### config.mk
export PLATFORM = ihp-sg13g2
export DESIGN_NAME = sys_arr_feeder
export DESIGN_NICKNAME = d
export VERILOG_FILES = /design/src/rtl/sys_arr_pkg.sv /design/src/rtl/sys_arr_feeder_skew_mux.sv /design/src/rtl/sys_arr_feeder.sv
export SDC_FILE = /design/constraint.sdc
export NUM_CORES = 1
export LEC_CHECK = 0
export ABC_AREA = 1
export BUFFER_PORTS_ARGS = -buffer_cell sg13g2_buf_4
export CAP_MARGIN = 20
export CELL_PAD_IN_SITES_DETAIL_PLACEMENT = 1
export CELL_PAD_IN_SITES_GLOBAL_PLACEMENT = 1
export CORE_ASPECT_RATIO = 0.8
export CORE_UTILIZATION = 27
export DETAILED_ROUTE_END_ITERATION = 10
export PLACE_DENSITY = 0.63
export SETUP_SLACK_MARGIN = 0.1
export SLEW_MARGIN = 20
export SYNTH_ARGS = -nofsm -noshare
export SYNTH_HDL_FRONTEND = slang
export SYNTH_SLANG_ARGS = --single-unit
### constraint.sdc
create_clock -name CLK -period 1.6 [get_ports CLK]
set_clock_uncertainty 0.15 [all_clocks]
set_input_delay 0 -clock CLK [delete_from_list [all_inputs] [get_ports CLK]]
set_output_delay 0 -clock CLK [all_outputs]
set_load 0.1 [all_outputs]
### src/rtl/sys_arr_pkg.sv
// rtl/sys_arr_pkg.sv - shared types and defaults for the systolic array feeder
// Purpose: default array geometry, feeder state encoding and operand type.
// Ports: none (package).
package sys_arr_pkg;

  localparam int N_DEF = 4;  // array dimension (rows = cols = reduction depth)
  localparam int W_DEF = 8;  // operand width in bits

  typedef enum logic [1:0] {
    LOAD,
    CLEAR,
    STREAM,
    DONE
  } feed_state_t;

  typedef logic [W_DEF-1:0] operand_t;

endpackage

### src/rtl/sys_arr_feeder_skew_mux.sv
// rtl/sys_arr_feeder_skew_mux.sv - per-lane diagonal skew operand select
// Purpose: lane LANE presents ops[t-LANE] while 0 <= t-LANE < N, otherwise 0.
// Ports:
//   t    in   step counter
//   ops  in   N operands of this lane, indexed by reduction step k
//   val  out  operand for this lane at step t
module skew_mux
  import sys_arr_pkg::*;
#(
  parameter int N    = N_DEF,
  parameter int W    = W_DEF,
  parameter int LANE = 0,
  parameter int CW   = $clog2(3 * N)
) (
  input  logic [CW-1:0] t,
  input  logic [W-1:0]  ops [N],
  output logic [W-1:0]  val
);

  // Compare on integer-extended values so steps before the lane's start
  // (negative t-LANE) and after its end simply match no k and yield 0.
  always_comb begin
    val = '0;
    for (int k = 0; k < N; k++) begin
      if (int'(t) == LANE + k) val = ops[k];
    end
  end

endmodule

### src/rtl/sys_arr_feeder.sv
// rtl/sys_arr_feeder.sv - tile buffer and skewed edge feeder for the systolic array
// Purpose: loads one NxN tile (A by column, B by row), clears the PE
// accumulators, streams skewed operands into the array edges and pulses done.
// Ports:
//   CLK, rst  clock; synchronous active-high reset
//   in_vld    in   load beat valid
//   in_rdy    out  feeder accepts a load beat (LOAD state)
//   in_a      in   A column k, lane i = A[i][k]
//   in_b      in   B row k, lane j = B[k][j]
//   arr_rdy   in   array permits advance; 0 inserts a zero step
//   a_edge    out  lane i drives array row i
//   b_edge    out  lane j drives array column j
//   edge_vld  out  edge lanes carry a live step
//   acc_clr   out  one-cycle accumulator clear
//   done      out  one-cycle tile-complete pulse
module sys_arr_feeder
  import sys_arr_pkg::*;
#(
  parameter int N = N_DEF,
  parameter int W = W_DEF
) (
  input  logic           CLK,
  input  logic           rst,
  input  logic           in_vld,
  output logic           in_rdy,
  input  logic [N*W-1:0] in_a,
  input  logic [N*W-1:0] in_b,
  input  logic           arr_rdy,
  output logic [N*W-1:0] a_edge,
  output logic [N*W-1:0] b_edge,
  output logic           edge_vld,
  output logic           acc_clr,
  output logic           done
);

  localparam int CW = $clog2(3 * N);
  localparam logic [CW-1:0] LAST_K  = CW'(N - 1);
  // t counts the next step to launch; 3N-2 means every step has been launched.
  localparam logic [CW-1:0] DRAINED = CW'(3 * N - 2);

  feed_state_t    state, state_nxt;
  logic [CW-1:0]  k_cnt, k_nxt;
  logic [CW-1:0]  t_cnt, t_nxt;
  logic           push, wr, acc_clr_nxt, done_nxt;
  logic [N*W-1:0] a_sel, b_sel;

  // Both buffers are stored lane-major so each lane's mux sees its own row:
  // a_buf[i][k] = A[i][k], bt_buf[j][k] = B[k][j].
  logic [W-1:0] a_buf  [N][N];
  logic [W-1:0] bt_buf [N][N];

  always_ff @(posedge CLK) begin
    if (rst) begin
      state    <= LOAD;
      k_cnt    <= '0;
      t_cnt    <= '0;
      a_edge   <= '0;
      b_edge   <= '0;
      edge_vld <= 1'b0;
      acc_clr  <= 1'b0;
      done     <= 1'b0;
    end else begin
      state    <= state_nxt;
      k_cnt    <= k_nxt;
      t_cnt    <= t_nxt;
      a_edge   <= push ? a_sel : '0;
      b_edge   <= push ? b_sel : '0;
      edge_vld <= push;
      acc_clr  <= acc_clr_nxt;
      done     <= done_nxt;
    end
  end

  // Edge registers are loaded one cycle ahead of the step they show, so CLEAR
  // launches step 0 (it never stalls) and STREAM launches steps 1..3N-3 only
  // while arr_rdy is high; a refused cycle shows an all-zero step instead.
  always_comb begin
    state_nxt   = state;
    k_nxt       = k_cnt;
    t_nxt       = t_cnt;
    push        = 1'b0;
    wr          = 1'b0;
    acc_clr_nxt = 1'b0;
    done_nxt    = 1'b0;
    in_rdy      = 1'b0;
    case (state)
      LOAD: begin
        in_rdy = 1'b1;
        if (in_vld) begin
          wr = 1'b1;
          if (k_cnt == LAST_K) begin
            k_nxt       = '0;
            state_nxt   = CLEAR;
            acc_clr_nxt = 1'b1;
          end else begin
            k_nxt = k_cnt + CW'(1);
          end
        end
      end
      CLEAR: begin
        push      = 1'b1;
        t_nxt     = CW'(1);
        state_nxt = STREAM;
      end
      STREAM: begin
        if (t_cnt == DRAINED) begin
          state_nxt = DONE;
          done_nxt  = 1'b1;
        end else if (arr_rdy) begin
          push  = 1'b1;
          t_nxt = t_cnt + CW'(1);
        end
      end
      DONE: begin
        t_nxt     = '0;
        state_nxt = LOAD;
      end
      default: state_nxt = LOAD;
    endcase
  end

  always_ff @(posedge CLK) begin
    if (wr && !rst) begin
      for (int i = 0; i < N; i++) begin
        for (int k = 0; k < N; k++) begin
          if (k_cnt == CW'(k)) begin
            a_buf[i][k]  <= in_a[i*W +: W];
            bt_buf[i][k] <= in_b[i*W +: W];
          end
        end
      end
    end
  end

  for (genvar g = 0; g < N; g++) begin : g_lane
    skew_mux #(.N(N), .W(W), .LANE(g), .CW(CW)) u_a_mux (
      .t   (t_cnt),
      .ops (a_buf[g]),
      .val (a_sel[g*W +: W])
    );
    skew_mux #(.N(N), .W(W), .LANE(g), .CW(CW)) u_b_mux (
      .t   (t_cnt),
      .ops (bt_buf[g]),
      .val (b_sel[g*W +: W])
    );
  end

endmodule

# Yosys cells after proc, flatten, opt, wreduce, memory -nomap -nowiden
# Memory sizes are Yosys's and may differ from the RTL's.
# Cells that the tools add are included.
# Widths: inputs -> output; s select.
totals:
  romBits: 0
  latch_bits: 0
  ram_bits: 256
  reg_bits: 77
  wordCells: 105
  out_inout_bits: 68
  memories: 2
  in_bits: 68
mem_list:
  columns: ["memory", "depth", "width", "read_ports", "rd_clocked_by_memory_dff", "wr", "line", "text"]
  rows:
  - ["a_buf", 4, 32, 4, 0, 4, "sys_arr_feeder.sv:49", "logic [W-1:0] a_buf [N][N];"]
  - ["bt_buf", 4, 32, 4, 0, 4, "sys_arr_feeder.sv:50", "logic [W-1:0] bt_buf [N][N];"]
op_classes:
  mux: 59
  n_div: 0
  shift: 0
  n_eq_ne: 18
  magnitude_cmp: 0
  addsub: 2
  n_mul: 0
  n_bitwise: 4
  n_reduce_logical: 12
op_table:
  columns: ["cell", "count"]
  rows:
  - ["$mux 8", 32]
  - ["$mux 1", 18]
  - ["$eq 4x4->1 const B", 4]
  - ["$eq 4x2->1 const B", 3]
  - ["$mux 4", 3]
  - ["$pmux 4 s3", 1]
  - ["$ne 2x2->1 const B", 5]
  - ["$add 4x1->4 const B", 2]
  - ["$eq 4x3->1 const B", 2]
  - ["$logic_not 4->1", 2]
  - ["$pmux 2 s4", 1]
  - ["$mux 2", 3]
  - ["$reduce_and 3->1", 2]
  - ["$eq 2x2->1 const B", 2]
  - ["$eq 4x1->1 const B", 1]
  - ["$not 1->1", 4]
  - ["$reduce_or 2->1", 2]
  - ["$reduce_bool 3->1", 1]
  - ["$reduce_or 3->1", 1]
  - ["$eq 2x1->1 const B", 1]
  - ["$logic_not 2->1", 1]
  - ["$pmux 1 s2", 1]
  - ["$reduce_and 2->1", 1]
  - ["$logic_and 1x1->1", 1]
  - ["$logic_not 1->1", 1]

# Depth between registers and ports, before layout
# Gate-level depths: netlist of run 1.
logic_depth:
  depth_word: 5
  mapped_depth: 11

# Modules after synthesis
# A second synthesis of run 1 with hierarchy kept.
unflattened:
  cells_unflattened: 1698
  area_unflattened_um2: 31521.6
by_module_without_submodules:
  columns: ["mod", "seq_area_each_um2", "area_per_inst_um2", "instances", "cells_each"]
  rows:
  - ["sys_arr_feeder", 16313.3, 26339.6, 1, 1110]
  - ["skew_mux (g_lane[3].u_a_mux ...)", 0.0, 798.3, 2, 93]
  - ["skew_mux (g_lane[0].u_a_mux ...)", 0.0, 613.3, 2, 67]
  - ["skew_mux (g_lane[2].u_a_mux ...)", 0.0, 593.3, 2, 68]
  - ["skew_mux (g_lane[1].u_a_mux ...)", 0.0, 586.1, 2, 66]

# Worst setup path after synthesis of run 1
# Ideal clock, no wire load.
synth_timing:
  path_kind: "flip-flop to flip-flop"
  startpoint: "register state[0]"
  endpoint: "memory a_buf[1][25] (netlist bit)"
  t_arrival_ns: 1.146
  required_ns: 1.328
  stages_incl_launch_ff: 8
  period_less_slack_ns: 1.418
  slack_ns: 0.182
  path_cell_list: "dfrbpq_1 -> nor2_2 -> nand2_2 -> nor3_2 -> buf_8 -> buf_8 -> nor2_1 -> a21oi_1"
synth_rtl:
  columns: ["element", "line", "text"]
  rows:
  - ["start: declaration", "sys_arr_feeder.sv:41", "feed_state_t state, state_nxt;"]
  - ["start signal: assignment", "sys_arr_feeder.sv:63", "state <= state_nxt;"]
  - ["end: declaration", "sys_arr_feeder.sv:49", null]

==> results by group, run 1 <==
Worst hold path
  – Worst Min Path Start: a_buf[0][4]
  – Type of the worst min-delay path: flop to flop

Drt
  – WL/cell: 25.3 um
  – DRC: 0
  – Iteration-0 DRC count of the detailed router: 370
  – Metal4 WL: approximately 340 um
  – ANT nets after route: 0
  – Final wirelength: 57.1 mm
  – Metal3 WL: 24.8 mm
  – Metal2 WL: 32.0 mm
  – Routed vias: 11400
  – Via-per-instance ratio: between 5 and 6
  – Drt pass-1 iters: 4

Global routing
  – GR Overflow Total: 0
  – Vias in the first global route: roughly 13000
  – Metal3 Use GR: 9.65%
  – Metal2 Usage GRT: between 10% and 20%
  – Most Crowded Layer GR: Metal2
  – Largest net degree at the start of global routing: 9
  – Total Routing Usage GR: 5.96%
  – First-pass GRT wire length: 87.9 mm
  – Initial antenna violation count: 0
  – Metal4 GRT Util: 0.0470%

Timing
  – Setup TNS: 0 ps
  – Fin. max-slew vios: 0
  – Period minus WS final: 1390 ps
  – Worst Tran Pin Value: ~360 ps
  – Period utilization: 86.9%
  – Final hold viol count: 0
  – Pins over their fanout limit: 0
  – Final Setup Violations: 0
  – RSZ-0062 raised after global routing: yes
  – Relative slew slack: 85.6%
  – Peak Freq: between 700 and 800 MHz

CTS
  – Sink Count: 333
  – Worst-Skew Late Latency: 280 ps
  – CTS tree: built
  – CTS max path bufs: 3
  – Root Driver: buf_16
  – Clk slew on worst S/H paths: ~20 ps
  – Num CTS Buffers: 51
  – CTS H-tree lvls: 3

Synth
  – Register area share after synthesis: 59.2%
  – Syn Std Cell Area: 27500 um^2
  – Post-synth cell types: 25
  – Synth Warn #: 1
  – Yosys reg bits: 333
  – Mapped Cells: 1606
  – Average size of a mapped cell: about 17 um^2

Floorplan
  – Number of core rows: 75
  – Starting Density: a little over a quarter
  – TAP cells: 0
  – Die area: 126000 um^2
  – Top-level I/O count: 136
  – Core area: 101000 um^2
  – Chip height: 321 um
  – Die X: 392 um

Worst setup path
  – Setup CP Type: flop to flop
  – Critical path startpoint: state[0]
  – Critical Path RT: 1590 ps
  – Critical path arrival: 1380 ps
  – Crit start category: flop
  – FF-to-FF Start: state[0]
  – Worst Setup End Kind: flop
  – Worst-path fanout max: 8

Placement
  – Dpl hpwl: 43.6 mm
  – Placer Congestion: 0.465
  – Port bufs: 135
  – Placed Cells: approximately 2100

Run
  – Max cap viols: 0

Pwr
  – Power Density: 657 nW/um^2
  – IR drop worst, VDD: 36800 uV
  – Pleak: about 4200 nW

Finish
  – # fillers: 7160
  – Antenna Cells: 0
  – Final net count: 2323
  – Area grow syn2layout: 27.0%
  – Multi-input logic area: 8550 um^2
  – Reg area: 16300 um^2
  – Layout cell share with drive strength beyond 1: 13.2%
  – Cell Count, Final, Fillers Out: 2260

Status
  – Status: finished clean
==> path summary, 6_finish.rpt <==
kind	endpoint	slack, ps	cells past startpoint
worst max-delay path	bt_buf[1][20]	210	8
worst min-delay path	a_buf[0][4]	140	2
worst min register to register	a_buf[0][4]	140	2
worst max register to register	bt_buf[1][20]	210	8
==> flip-flops by register name, summed over array words and instances, names as in the netlist <==
name and count:
a_buf 128, a_edge 32, acc_clr 1, b_edge 32
bt_buf 128, done 1, edge_vld 1, k_cnt 4
state 2, t_cnt 4
==> cells in the mapped netlist, drive strengths merged <==
cell type	count	area, um^2
a21oi	70	635
nand2	595	4340
buf	98	2220
xnor2	1	14.5
dfrbpq	333	16300
nand4	1	10.9
nor3	8	87.1
and2	6	54.4
inv	79	441
o21ai	192	1740
or2	1	9.07
nor2	211	1550
tiehi	1	7.26
nor2b	3	30.8
nand2b	2	29.0
nand3	5	45.4
==> routing by layer <==
layer   vias to the layer above  share of wire, %
Metal3                       53                43
Metal1                     6265                 -
Metal5                        -                 0
Metal4                        0              0.60
Metal2                     5051                56
==> cells by family (layout without fill, tap and decap cells) <==
group / after synthesis / in the layout / synth area share [%]
simple gates: 832 / 832 / 22.4
flops: 333 / 333 / 59.2
compound gates: 262 / 262 / 8.63
buf+inv: 177 / 499 / 9.67
other cells: 1 / 333 / 0.0264
xor+xnor: 1 / 1 / 0.0527
==> stage by stage <==
| step | power (mW) | utilization [%] | hold WS [ps] | worst slack, ps | instance area, um^2 |
|---|---|---|---|---|---|
| after global routing | 23.8 | 34.6 | 151 | 87.9 | 35000 |
| after floorplan | 14.7 | - | -28.6 | 182 | 29900 |
| after detailed placement | 15.1 | 30.8 | 49.7 | 78.1 | 31100 |
| after global placement | 15.0 | 30.8 | 46.6 | 102 | 31100 |
| after CTS | 23.1 | 34.4 | 139 | 105 | 34800 |
| final | 23.0 | 34.6 | 137 | 210 | 35000 |
==> critical path, stage by stage (launching register included) <==
cell and delay, ps:
dfrbpq_2 200, nor2_2 110, nand2_2 100, nor2_2 100, nand2b_2 90, buf_8 110
buf_4 100, buf_1 150, o21ai_1 130
==> area by class of cell <==
cell class / count / share of cell area, %
Clock buffer: 58 / 7.46
Multi-Input combinational cell: 1095 / 24.5
Timing Repair Buffer: 362 / 13.2
Sequential cell: 333 / 46.7
Inverter: 79 / 1.26
Tie cell: 333 / 6.91
==> what timing repair did <==
item                                    4_1_cts  5_1_grt
endpoints found under the setup margin       16      188
hold buffers                                 68        0
setup buffers                                 1        3
endpoints found under the hold margin       268        0
gates resized for setup                       1       44
pin swaps                                     1        2
==> layout by cell type (no fill, tap or decap) <==
cell	synthesis	layout
nor2b_2	1	1
buf_4	34	154
buf_8	44	11
a21oi_1	70	70
inv_1	75	75
dfrbpq_2	0	2
o21ai_1	192	192
dlygate4sd3_1	0	68
nand3_1	5	5
buf_16	14	57
or2_1	1	1
dfrbpq_1	333	331
inv_4	1	1
tiehi	1	333
and2_2	0	2
and2_1	6	4
nor2b_1	2	2
buf_2	6	51
nor2_2	6	6
nand2_2	6	6
nor2_1	205	205
inv_2	3	3
nor3_1	6	6
nand4_1	1	1
xnor2_1	1	1
nor3_2	2	2
nand2b_2	2	2
nand2_1	589	589
buf_1	0	79
==> power by group <==
| part | switching (mW) | internal (mW) |
|---|---|---|
| Combinational | 0.778 | 0.645 |
| Clock | 2.59 | 5.22 |
| Sequential | 0.497 | 13.2 |
| Total | 3.86 | 19.1 |
Note: power is estimated with default switching activity, not from simulation.
==> run 2, diff against run 1 <==
--- a/config.mk
+++ b/config.mk
@@ -10,10 +10,11 @@
 export CAP_MARGIN = 20
 export CELL_PAD_IN_SITES_DETAIL_PLACEMENT = 1
 export CELL_PAD_IN_SITES_GLOBAL_PLACEMENT = 1
-export CORE_ASPECT_RATIO = 0.8
+export CORE_ASPECT_RATIO = 0.7
 export CORE_UTILIZATION = 27
 export DETAILED_ROUTE_END_ITERATION = 10
 export PLACE_DENSITY = 0.63
+export REMOVE_ABC_BUFFERS = 1
 export SETUP_SLACK_MARGIN = 0.1
 export SLEW_MARGIN = 20
 export SYNTH_ARGS = -nofsm -noshare
==> results by group, run 2 (same netlist as run 1, synthesis figures left out) <==
CTS
  – Num CTS Buffers: 51
  – Worst-Skew Late Latency: between 200 and 300 ps
  – Root Driver: buf_16
  – CTS H-tree lvls: 3
  – Sink Count: 333
  – CTS max path bufs: 3
  – Clk slew on worst S/H paths: around 30 ps
  – CTS tree: built

Global routing
  – Initial antenna violation count: 0
  – GR Overflow Total: 0
  – Largest net degree at the start of global routing: 9
  – First-pass GRT wire length: ~88 mm
  – Vias in the first global route: 12700
  – Total Routing Usage GR: 5.91%

Timing
  – RSZ-0062 raised after global routing: no
  – Pins over their fanout limit: 0
  – Worst Tran Pin Value: about 270 ps
  – Period utilization: about nine tenths
  – Relative slew slack: between 80% and 90%
  – Final Setup Violations: 0
  – Fin. max-slew vios: 0
  – Final hold viol count: 0
  – Setup ws final: ~170 ps
  – Peak Freq: 698 MHz
  – Setup TNS: 0 ps
  – Period minus WS final: about 1400 ps

Pwr
  – Comb power frac: between 6 and 7%
  – Net Switching: between 3 and 4 mW
  – Pleak: ~4100 nW
  – Switching share of power: 16.9%
  – Part of the power in registers: 59.7%
  – Clk pwr share: 34.1%
  – Overall power: 23.0 mW
  – Internal: 19.1 mW
  – Power Density: 657 nW/um^2
  – IR drop worst, VDD: 28500 uV

Worst setup path
  – Critical Path RT: ~1600 ps
  – Worst R2R Setup Slack: 170 ps
  – Setup CP Type: flop to flop
  – Crit start category: flop
  – Worst R2R Path Depth: 7
  – Worst Setup End Kind: flop
  – FF-to-FF Start: state[1]
  – Top delay family on crit path: simple AND/OR/NAND/NOR gates
  – Worst-path cell chain: nor3_2 -> nand2_2 -> nand2b_2 -> buf_8 -> buf_2 -> buf_1 -> o21ai_1
  – Critical path startpoint: state[1]
  – Max stage delay on crit path: 220 ps
  – Critical Path Stages: 7
  – Worst r2r dst: a_buf[2][8]
  – Buf/Inv on CP: 3
  – Critical path arrival: between 1000 and 1500 ps
  – Crit-path slowest cell: dfrbpq_1
  – Crit path to: a_buf[2][8]
  – Worst-path fanout max: 8

Placement
  – Pre-CTS setup slack: 55.3 ps
  – Placer Congestion: between 0.4 and 0.5
  – Post-DP Area: 31000 um^2
  – Port bufs: 135
  – Dpl hpwl: roughly 44 mm

Floorplan
  – Starting Density: 27.3%
  – Die X: 417 um
  – Number of core rows: 70
  – Core area: 101000 um^2
  – Chip height: 302 um
  – TAP cells: 0
  – Die area: between 100000 and 150000 um^2
  – Top-level I/O count: 136

Drt
  – Routed vias: 11400
  – Iteration-0 DRC count of the detailed router: 300
  – Metal3 WL: 26.6 mm
  – Via-per-instance ratio: 5.03
  – WL/cell: 25.1 um
  – DRC: 0
  – Metal4 WL: about 110 um
  – Final wirelength: between 50 and 60 mm
  – Drt pass-1 iters: 4
  – ANT nets after route: 0
  – Metal2 WL: 30.1 mm

Finish
  – # fillers: roughly 7100
  – Top Registers: a_buf x128, bt_buf x128
  – Layout cell share with drive strength beyond 1: between 10% and 20%
  – Design Area, Final: between 30000 and 40000 um^2
  – Most common cell after layout, fill and taps aside: nand2_1
  – Post-Route Utilization: approximately a third
  – Area grow syn2layout: 27.1%
  – Final net count: 2325
  – Most frequent cells in the layout: nand2_1, tiehi, dfrbpq_1
  – Antenna Cells: 0

Worst hold path
  – Worst Min Path Start: bt_buf[2][22]
  – WHS Path Cells: 2
  – Type of the worst min-delay path: flop to flop

Status
  – Status: finished clean

Run
  – Max cap viols: 0
==> run 2: changes by cell type in the layout (fill, tap and decap cells not counted) <==
cell      delta
nor2_1       -4
nor2_2       +4
dfrbpq_1     -1
buf_2       -13
dfrbpq_2     +1
buf_1       +12
buf_8        +1
buf_4        +2
nand2_2      +1
nand2_1      -1
==> run 2: final cells by class <==
type | count | area, um^2 | share of cell area [%]
tie cells | 333 | 2420 | 6.91
inverters | 79 | 441 | 1.26
multi-input cells | 1095 | 8570 | 24.5
repair buffers | 364 | 4640 | 13.3
clock buffers | 58 | 2610 | 7.46
flip-flops and latches | 333 | 16300 | 46.6
==> run 2: per-layer routing <==
layer	GRT usage (%)	part of all wire (%)	vias up
Metal1	-	-	6265
Metal2	13.4	53	5084
Metal3	10.5	47	20
Metal4	0	0.18	0
Metal5	0	0	-
==> run 2: worst min path at each step <==
stage | to | slack [ps]
after floorplan | t_cnt[1] | -100
after global placement | t_cnt[2] | 40
after detailed placement | t_cnt[1] | 40
after CTS | k_cnt[3] | 90
after global routing | k_cnt[3] | 100
final | bt_buf[2][22] | 140
==> run 2: tightest hold or removal path, stage by stage, from the launching register on <==
cell	delay (ps)
dfrbpq_1	170
nand2_1	40
o21ai_1	40
==> run 2: what timing repair did <==
action                                  CTS  global route
resized for setup                         3            49
endpoints found under the setup margin   53           199
setup buffers                             2             5
hold buffers                             68             0
endpoints found under the hold margin   270             0
pin swaps                                 1             2
==> run 2: per-stage QoR <==
stage / std cells / hold WS [ps]
4_1_cts: 2257 / 86.4
6_report: 2262 / 136
3_5_place_dp: 2129 / 44.7
3_3_place_gp: 2129 / 41.5
5_1_grt: 2262 / 103
2_1_floorplan: 1840 / -97.3
==> run 2: power groups by stage <==
stage	clock network, mW	registers [mW]	logic (mW)
2_1_floorplan	0	13.7	0.906
3_3_place_gp	0	13.8	1.22
3_5_place_dp	0	13.8	1.30
4_1_cts	8.01	13.7	1.42
5_1_grt	8.31	13.9	1.65
6_report	7.84	13.7	1.43
==> run 3, diff against run 2 <==
--- a/config.mk
+++ b/config.mk
@@ -11,9 +11,9 @@
 export CELL_PAD_IN_SITES_DETAIL_PLACEMENT = 1
 export CELL_PAD_IN_SITES_GLOBAL_PLACEMENT = 1
 export CORE_ASPECT_RATIO = 0.7
-export CORE_UTILIZATION = 27
+export CORE_UTILIZATION = 34
 export DETAILED_ROUTE_END_ITERATION = 10
-export PLACE_DENSITY = 0.63
+export PLACE_DENSITY = 0.73
 export REMOVE_ABC_BUFFERS = 1
 export SETUP_SLACK_MARGIN = 0.1
 export SLEW_MARGIN = 20
==> results by group, run 3 (same netlist as run 1, synthesis figures left out) <==
Status
  – Status: finished clean

CTS
  – CTS tree: built
  – CTS max path bufs: 3
  – CTS H-tree lvls: 3
  – Clk slew on worst S/H paths: about 30 ps
  – Num CTS Buffers: 51
  – Root Driver: buf_16
  – Worst-Skew Late Latency: 280 ps
  – Sink Count: 333

Pwr
  – Switching share of power: 17.0%
  – Clk pwr share: 34.0%
  – Overall power: 23.0 mW
  – Power Density: around 660 nW/um^2
  – Comb power frac: 6.3%
  – Pleak: between 2000 and 3000 nW
  – Net Switching: 3.90 mW
  – IR drop worst, VDD: 21300 uV
  – Internal: 19.1 mW
  – Part of the power in registers: 59.7%

Worst setup path
  – Buf/Inv on CP: 3
  – Crit path to: a_buf[2][22]
  – Critical path arrival: 1370 ps
  – Max stage delay on crit path: 210 ps
  – Crit start category: flop
  – Worst R2R Path Depth: 7
  – Setup CP Type: flop to flop
  – Worst Setup End Kind: flop
  – Worst-path cell chain: nor2_2 -> nand3_1 -> nand2b_2 -> buf_4 -> buf_2 -> buf_1 -> o21ai_1
  – Critical Path RT: 1580 ps
  – Critical path startpoint: k_cnt[3]
  – Crit-path slowest cell: dfrbpq_1
  – Critical Path Stages: 7
  – FF-to-FF Start: k_cnt[3]
  – Top delay family on crit path: simple AND/OR/NAND/NOR gates
  – Worst-path fanout max: 8
  – Worst R2R Setup Slack: ~220 ps
  – Worst r2r dst: a_buf[2][22]

Drt
  – Iteration-0 DRC count of the detailed router: 354
  – Final wirelength: 55.2 mm
  – Drt pass-1 iters: 4
  – Via-per-instance ratio: 5.06
  – ANT nets after route: 0
  – DRC: 0
  – WL/cell: 24.4 um
  – Routed vias: 11400

Worst hold path
  – WHS Path Cells: 2
  – Type of the worst min-delay path: flop to flop

Floorplan
  – Top-level I/O count: 136
  – Core area: 79600 um^2
  – Die X: 375 um
  – Starting Density: 34.6%
  – Number of core rows: 62
  – Die area: 102000 um^2
  – Chip height: between 200 and 300 um
  – TAP cells: 0

Timing
  – Peak Freq: 722 MHz
  – RSZ-0062 raised after global routing: yes
  – Final Setup Violations: 0
  – Pins over their fanout limit: 0
  – Fin. max-slew vios: 0
  – Period minus WS final: 1380 ps
  – Setup TNS: 0 ps
  – Final hold viol count: 0
  – Relative slew slack: 90.0%
  – Setup ws final: 215 ps
  – Worst Tran Pin Value: ~250 ps
  – Period utilization: roughly 87%
  – WHS: 135 ps

Global routing
  – Initial antenna violation count: 0
  – Largest net degree at the start of global routing: 9
  – First-pass GRT wire length: 86.0 mm
  – GR Overflow Total: 0
  – Total Routing Usage GR: around 7%
  – Vias in the first global route: 12600

Placement
  – Port bufs: 135
  – Post-DP Area: approximately 31000 um^2
  – Placed Cells: 2128
  – Pre-CTS setup slack: 121 ps
  – Dpl hpwl: 41.7 mm
  – Placer Congestion: 0.469

Finish
  – Most frequent cells in the layout: nand2_1, dfrbpq_1, tiehi
  – Most common cell after layout, fill and taps aside: nand2_1
  – Design Area, Final: around 35000 um^2
  – Area grow syn2layout: 27.3%
  – Layout cell share with drive strength beyond 1: between 10% and 20%
  – Antenna Cells: 0
  – Post-Route Utilization: 44.0%
  – Top Registers: a_buf x128, bt_buf x128
  – Cell Count, Final, Fillers Out: 2263
  – Final net count: 2326

Run
  – Max cap viols: 0
[run 3: how the worst min path moves through the flow]
stage | startpoint | end
after floorplan | rst | t_cnt[1]
after global placement | rst | t_cnt[1]
after detailed placement | rst | t_cnt[1]
after CTS | rst | k_cnt[1]
after global routing | rst | k_cnt[1]
final | a_buf[3][5] | a_buf[3][5]
[run 3: area by class of cell]
type | instances | area, um^2
sequential | 333 | 16300
timing repair buffer | 365 | 4700
tie | 333 | 2420
fill | 5473 | 44600
clock buffer | 58 | 2610
multi-input combinational | 1095 | 8560
inverter | 79 | 441
[run 3: power by group through the flow]
stage                     logic (mW)  registers [mW]  clock network (mW)
after floorplan                0.906            13.7                   0
after global placement          1.22            13.8                   0
after detailed placement        1.32            13.8                   0
after CTS                       1.44            13.8                7.93
after global routing            1.67            13.9                8.22
final                           1.45            13.7                7.82
[run 3: repair_timing]
| item | CTS | global route |
|---|---|---|
| setup buffers | 0 | 9 |
| endpoints found under the hold margin | 271 | 0 |
| endpoints found under the setup margin | 0 | 125 |
| hold buffers | 68 | 0 |
| gates resized for setup | 0 | 13 |
[run 3: per-layer routing]
| layer | global-route usage, % | wire (um) | vias to the layer above |
|---|---|---|---|
| Metal5 | 0 | 0 | - |
| Metal4 | 0.0336 | 365 | 0 |
| Metal3 | 11.3 | 24000 | 56 |
| Metal2 | 17.4 | 30800 | 5111 |
| Metal1 | - | - | 6275 |
[run 3: worst min-delay path, stage by stage, from the launching register on]
cell      delay [ps]
dfrbpq_1         170
nand2_1           40
o21ai_1           40
